### config.mk
export PLATFORM = asap7
export DESIGN_NAME = fetch_sequencer
export DESIGN_NICKNAME = d
export VERILOG_FILES = /design/src/rtl/fetch_sequencer.sv
export SDC_FILE = /design/constraint.sdc
export NUM_CORES = 1
export LEC_CHECK = 0
export BUFFER_PORTS_ARGS = -buffer_cell BUFx2_ASAP7_75t_R
export CORE_ASPECT_RATIO = 0.8
export CORE_MARGIN = 2
export CORE_UTILIZATION = 35
export CORNER = TC
export CTS_CLUSTER_DIAMETER = 40
export DETAILED_ROUTE_END_ITERATION = 7
export GPL_TIMING_DRIVEN = 0
export HOLD_SLACK_MARGIN = 15.0
export PLACE_DENSITY = 0.57
export SLEW_MARGIN = 40
export SYNTH_ARGS = -nofsm -noshare
export SYNTH_HDL_FRONTEND = slang
export SYNTH_SLANG_ARGS = --single-unit
export TNS_END_PERCENT = 10
### constraint.sdc
# times in ps, capacitances in fF
create_clock -name clock -period 609 [get_ports clock]
set_input_delay 60.9 -clock clock [delete_from_list [all_inputs] [get_ports clock]]
set_output_delay 60.9 -clock clock [all_outputs]
set_load 3 [all_outputs]
### src/rtl/fetch_sequencer.sv
// Instruction prefetch sequencer: IDLE/FETCH/FULL control plus a DEPTH-entry {pc, word} queue.
// Define FETCH_PERF_CNT_EN to add the saturating fetch_count/stall_count outputs.
module fetch_sequencer #(
  parameter int DEPTH = 4
) (
  input  logic        clock,
  input  logic        reset,
  input  logic [63:0] PC,
  output logic [1:0]  PS,
  input  logic        redirect,
  input  logic        redirect_abs,
  output logic        mem_req,
  output logic [63:0] mem_addr,
  input  logic        mem_ack,
  input  logic [31:0] mem_rdata,
  output logic        instr_valid,
  input  logic        instr_ready,
  output logic [31:0] instr_out,
  output logic [63:0] instr_pc
`ifdef FETCH_PERF_CNT_EN
  ,
  output logic [31:0] fetch_count,
  output logic [31:0] stall_count
`endif
);

  localparam int PW = $clog2(DEPTH);
  localparam int CW = PW + 1;
  localparam logic [CW-1:0] FULL_CNT = CW'(DEPTH);

  typedef enum logic [1:0] {IDLE, FETCH, FULL} state_t;

  state_t        state;
  logic [CW-1:0] count;
  logic [CW-1:0] count_next;
  logic [PW-1:0] rd_ptr;
  logic [PW-1:0] wr_ptr;
  logic          armed;
  logic          push;
  logic          pop;
  logic [63:0]   q_pc   [DEPTH];
  logic [31:0]   q_word [DEPTH];

  assign mem_addr = PC;

  // armed marks that the current request has already been on the bus for a
  // full cycle, which keeps every fetch at two cycles minimum and drops acks
  // that belong to a request abandoned by reset or redirect.
  always_comb begin
    mem_req     = !reset && !redirect && (state == FETCH);
    push        = mem_req && armed && mem_ack;
    instr_valid = !reset && (count != '0);
    pop         = !redirect && instr_valid && instr_ready;
    count_next  = count + CW'(push) - CW'(pop);
    instr_out   = q_word[rd_ptr];
    instr_pc    = q_pc[rd_ptr];
    PS          = 2'b00;
    if (reset)
      PS = 2'b00;
    else if (redirect)
      PS = redirect_abs ? 2'b01 : 2'b11;
    else if (push)
      PS = 2'b10;
  end

  always_ff @(posedge clock) begin
    if (reset) begin
      state  <= IDLE;
      count  <= '0;
      rd_ptr <= '0;
      wr_ptr <= '0;
      armed  <= 1'b0;
    end else if (redirect) begin
      state  <= FETCH;
      count  <= '0;
      rd_ptr <= '0;
      wr_ptr <= '0;
      armed  <= 1'b0;
    end else begin
      count <= count_next;
      armed <= mem_req && !push;
      if (push)
        wr_ptr <= wr_ptr + 1'b1;
      if (pop)
        rd_ptr <= rd_ptr + 1'b1;
      case (state)
        IDLE:    state <= FETCH;
        FETCH:   if (push && (count_next == FULL_CNT)) state <= FULL;
        FULL:    if (pop) state <= FETCH;
        default: state <= IDLE;
      endcase
    end
  end

  // Queue storage is data only; validity is carried entirely by count.
  always_ff @(posedge clock) begin
    if (push) begin
      q_pc[wr_ptr]   <= PC;
      q_word[wr_ptr] <= mem_rdata;
    end
  end

`ifdef FETCH_PERF_CNT_EN
  function automatic logic [31:0] sat_inc(input logic [31:0] v);
    return (v == 32'hFFFF_FFFF) ? v : v + 32'd1;
  endfunction

  always_ff @(posedge clock) begin
    if (reset) begin
      fetch_count <= '0;
      stall_count <= '0;
    end else begin
      if (push)
        fetch_count <= sat_inc(fetch_count);
      if (state == FULL)
        stall_count <= sat_inc(stall_count);
    end
  end
`endif

endmodule

# Yosys cells after proc, flatten, opt, wreduce, memory -nomap -nowiden
# Memories as Yosys holds them, arrays and structs flattened. A register that Yosys moved wholly into a read port is not among the register bits.
# Cells that the tools add are included.
dict set report op_classes {
  n_addsub 4
  n_mux 14
  n_reduce_logical 17
  n_eq_ne 7
}
# op count
set op_table {}
lappend op_table {{$mux W2} 10}
lappend op_table {{$logic_and A1 B1 Y1} 9}
lappend op_table {{$pmux W2 S3} 1}
lappend op_table {{$add A2 B1 Y2 const B} 2}
lappend op_table {{$reduce_and A2 Y1} 2}
lappend op_table {{$add A3 B1 Y3} 1}
lappend op_table {{$eq A3 B3 Y1 const B} 1}
lappend op_table {{$logic_not A1 Y1} 3}
lappend op_table {{$mux W1} 3}
lappend op_table {{$ne A3 B2 Y1 const B} 1}
lappend op_table {{$ne A3 B3 Y1 const B} 1}
lappend op_table {{$reduce_bool A3 Y1} 1}
lappend op_table {{$sub A3 B1 Y3} 1}
lappend op_table {{$eq A2 B1 Y1 const B} 1}
lappend op_table {{$eq A2 B2 Y1 const B} 1}
lappend op_table {{$logic_not A2 Y1} 1}
lappend op_table {{$ne A2 B1 Y1 const B} 1}
lappend op_table {{$ne A2 B2 Y1 const B} 1}
lappend op_table {{$reduce_or A2 Y1} 1}
dict set report word_totals {
  register_bits 10
  out_inout_bits 164
  mem_bits_rw 384
  elab_cells 50
  n_memories 2
}
# name words width read_ports rd_clocked_by_memory_dff write_ports line_no
set memory_table {}
lappend memory_table {q_pc 4 64 1 1 1 41} ;# logic [63:0] q_pc [DEPTH];
lappend memory_table {q_word 4 32 1 1 1 42} ;# logic [31:0] q_word [DEPTH];

# Logic depth before layout (Yosys ltp)
dict set report depth {
  word_depth 12
  depth_mapped 11
  mapped_depth_nobuf 10
}

# Least setup slack after synthesis
# No wires, ideal clock.
dict set report synth_timing {
  path_type {flip-flop to flip-flop}
  startpoint {register count[1]}
  endpoint {register state[1]}
  t_arrival_ps 367.1
  period_less_slack_ps 384.3
  setup_time_ps 17.2
  required_time_ps 591.8
  stages_incl_launch_ff 12
  setup_slack_ps 224.7
  path_cell_list {DFFHQNx1 -> AND3x1 -> OR3x1 -> BUFx2 -> XNOR2x2 -> NOR2x1 -> FAx1 -> XNOR2x2 -> XNOR2x2 -> AND3x1 -> AO32x1 -> AND2x2}
}
dict set report synth_between {
  elab_chain_cells 9
  word_cells_on_any_way 11
}
# item line_no
set synth_lines {}
lappend synth_lines {{start, declared} 34} ;# logic [CW-1:0] count;
lappend synth_lines {{start signal, assigned} 80} ;# count <= count_next;
lappend synth_lines {{parallel branches: the longest is 8 deep, another holds $add A3 B1 Y3} --}
lappend synth_lines {{$reduce_and A2 Y1 (no source line) (*)} --}
lappend synth_lines {{end signal, assigned} 88} ;# FETCH: if (push && (count_next == FULL_CNT)) state <= FULL;
lappend synth_lines {{end signal, assigned} 89} ;# FULL: if (pop) state <= FETCH;
lappend synth_lines {{end signal, assigned} 90} ;# default: state <= IDLE;
lappend synth_lines {{end, declared} 33} ;# state_t state;
# Mark *: on every way between the ends.
# A chain may end at the register's enable or synchronous reset.

==> results.sh <==
export IMPL_status="completed"
export IMPL_syn_nets=2207
export IMPL_synth_simple_gate_area_frac=0.203
export IMPL_fin_util=0.425
export IMPL_drive_gt1_frac=0.357
export IMPL_die_area_um2=982
export IMPL_fin_crit_ps=479
export IMPL_leakagePower_nw=310
export IMPL_grt_first_pass_wirelength_um=10200
export IMPL_drc=0
export IMPL_fin_skew_ps=9.39
export IMPL_core_um2=732
export IMPL_die_h_um=28.4
export IMPL_fin_setup_tns_ps=0
export IMPL_regArea_um2=115
export IMPL_antenna_left=0
export IMPL_rr_startpoint="count[1]$_SDFF_PP0_"
export IMPL_synth_compound_area_frac=0.245
export IMPL_dr_first_iter_drc_count=308
export IMPL_maxCapViolCount=0
export IMPL_postCtsResizedCells=0
export IMPL_cp_start_kind="flop"
export IMPL_portBuffers=265
export IMPL_initial_core_util=0.357
export IMPL_clock_latency_ps=95
export IMPL_via_count=19400
export IMPL_clk_path_buf_depth=3
export IMPL_path_clk_slew_ps=18
export IMPL_synth_warnings=1
export IMPL_synth_distinct_cells=25
export IMPL_wl_um=6870
export IMPL_worstHoldStart="mem_rdata[4]"
export IMPL_routed_via_density=6.83
export IMPL_post_route_period_util=0.787
export IMPL_tightest_slew_ps=76.3
export IMPL_clock_sinks=396
export IMPL_ys_ff_latch=396
export IMPL_ioPinCount=266
export IMPL_arrival_ps=419
export IMPL_synth_ff_type="DFFHQNx1"
export IMPL_numCtsBuffers=23
export IMPL_peakVddDrop_uv=2450
export IMPL_yosysMostFrequentCell="AO21x1"
export IMPL_cts_tree="built"
export IMPL_synthAdderAreaFrac=0.000782
export IMPL_track_usage=0.0814
export IMPL_syn_area_um2=261
export IMPL_route_m3_wl_um=3120
export IMPL_synthCells=2104
export IMPL_setup_viol=0
export IMPL_yosysTopAreaCellShare=0.442
export IMPL_grt_pass1_vias=18000
export IMPL_ys_seq_area_frac=0.442
export IMPL_rsz0062_at_grt="false"
export IMPL_crit_path_max_fanout=10
export IMPL_pwr_density_cell_nw_per_um2=5610
export IMPL_fillers=3778
export IMPL_grt_remaining_overflow=0
export IMPL_avgSynthCellArea_um2=0.124
export IMPL_multi_input_area_um2=118
export IMPL_wl_m2_um=2890
export IMPL_grt_max_degree=24
export IMPL_max_freq_mhz=2090
export IMPL_hold_class="input port to flop"
export IMPL_firstDrtPassIters=4
export IMPL_layout_nets=2699
export IMPL_wl_m4_um=590
export IMPL_async_reset_ff_frac=0
export IMPL_cts_htree_levels=1
export IMPL_rows=89
export IMPL_synth_xor_xnor_area_share=0.00430
export IMPL_design_power_total_mw=1.75
export IMPL_place_congestion=0.557
export IMPL_required_ps=548
export IMPL_synthTopCellsByArea="DFFHQNx1 44%, AO21x1 16%, NOR2x1 13%"
export IMPL_wl_per_cell_um=2.42
export IMPL_synth_comb_area_leader="compound AO/OA/AOI/OAI gates"
export IMPL_relSlewSlack=0.762
export IMPL_post_synth_top_area_cell="DFFHQNx1"
export IMPL_maxSlewViolCount=0
export IMPL_whs_ps=22.5
export IMPL_diodes=0
export IMPL_syn_to_final_growth_pct=19.2
export IMPL_endpoint_kind="output port"
export IMPL_dp_hpwl_um=4800
export IMPL_synth_common_cells="484 x AO21x1, 396 x DFFHQNx1, 386 x NOR2x1"
export IMPL_postLayoutCellArea_um2=311
export IMPL_die_w_um=34.5
export IMPL_worstSetupPathType="flop to output port"
export IMPL_place_area_um2=287
export IMPL_cts_root_buf="BUFx8"
export IMPL_finalHoldViolations=0
[power by group]
part           total [mW]  switching [mW]  internal [mW]  leakage, nW
Combinational       0.303           0.138          0.164          210
Sequential          0.865          0.0304          0.835         85.5
Clock               0.580           0.277          0.303         14.1
[layout make-up]
cell class | count | share of cell area
Clock inverter | 6 | 0.00262
Sequential cell | 396 | 0.371
Inverter | 204 | 0.0287
Timing Repair Buffer | 467 | 0.109
Buffer | 213 | 0.0598
Tap cell | 223 | 0.0209
Clock buffer | 36 | 0.0282
Multi-Input combinational cell | 1291 | 0.380
[worst max-delay path: stages, from the launching register on]
cell and delay (ps):
DFFHQNx1 83, INVx1 48, BUFx2 47, BUFx2 40
OA211x2 43, AO21x1 28, BUFx2 27
[per-stage QoR]
stage	std cells	setup WS (ps)
3_5_place_dp	2592	183
4_1_cts	2836	116
6_report	2836	130
3_3_place_gp	2592	185
5_1_grt	2836	108
2_1_floorplan	2104	225
[routing by layer]
metal / share of wire / up-vias / track usage
M5: 0.040 / 0 / 0.0165
M1: - / 7688 / -
M6: 0 / 0 / 0
M7: 0 / - / 0
M4: 0.086 / 194 / 0.0220
M3: 0.45 / 1049 / 0.161
M2: 0.42 / 10400 / 0.196
[kinds of logic (layout without fill, tap and decap cells)]
kind of cell	after synthesis	count (layout)
AOI/OAI and AO/OA	681	681
and+or+nand+nor	602	602
buffers and inverters	417	926
DFF	396	396
xor gates and xnor gates	7	7
adders and majority gates	1	1
[path summary, 6_finish.rpt]
kind         cells past startpoint                endpoint  slack (ps)
max reg2reg                     11   state[1]$_SDFFE_PP0P_         197
min                              4  q_word[0][4]$_DFFE_PP_          22
max                              6            instr_out[7]         130
min reg2reg                      2                    flop          64
[cells in the final DEF, fill, tap and decap left out]
| cell type | count |
|---|---|
| NAND2x1 | 193 |
| BUFx2 | 635 |
| CKINVDCx6p67 | 1 |
| XNOR2x2 | 4 |
| INVx1 | 204 |
| AOI21x1 | 1 |
| NOR2x2 | 1 |
| BUFx8 | 3 |
| BUFx16f | 20 |
| OR5x1 | 1 |
| NOR2x1 | 386 |
| AO21x1 | 484 |
| BUFx10 | 3 |
| OR2x2 | 2 |
| AND2x2 | 7 |
| INVx5 | 1 |
| AND3x1 | 7 |
| OA211x2 | 96 |
| BUFx3 | 24 |
| BUFx4f | 13 |
| XOR2x2 | 3 |
| OAI21x1 | 1 |
| OR3x1 | 4 |
| BUFx24 | 1 |
| INVx3 | 3 |
| AND5x2 | 1 |
| DFFHQNx1 | 396 |
| AO32x1 | 1 |
| BUFx12f | 9 |
| BUFx6f | 8 |
| FAx1 | 1 |
| OA21x2 | 98 |
| INVx8 | 1 |
[registers in the layout, indices dropped and copies added (netlist names), named ones only]
| name | cells |
|---|---|
| armed | 1 |
| count | 3 |
| q_pc | 256 |
| q_word | 128 |
| rd_ptr | 2 |
| state | 2 |
| wr_ptr | 2 |
[what timing repair did]
item,in CTS,in global routing
hold buffers,202,0
endpoints found under the hold margin,394,0
setup endpoints to repair,0,0
setup buffers,0,0
Power figures use the tool's default switching activity.
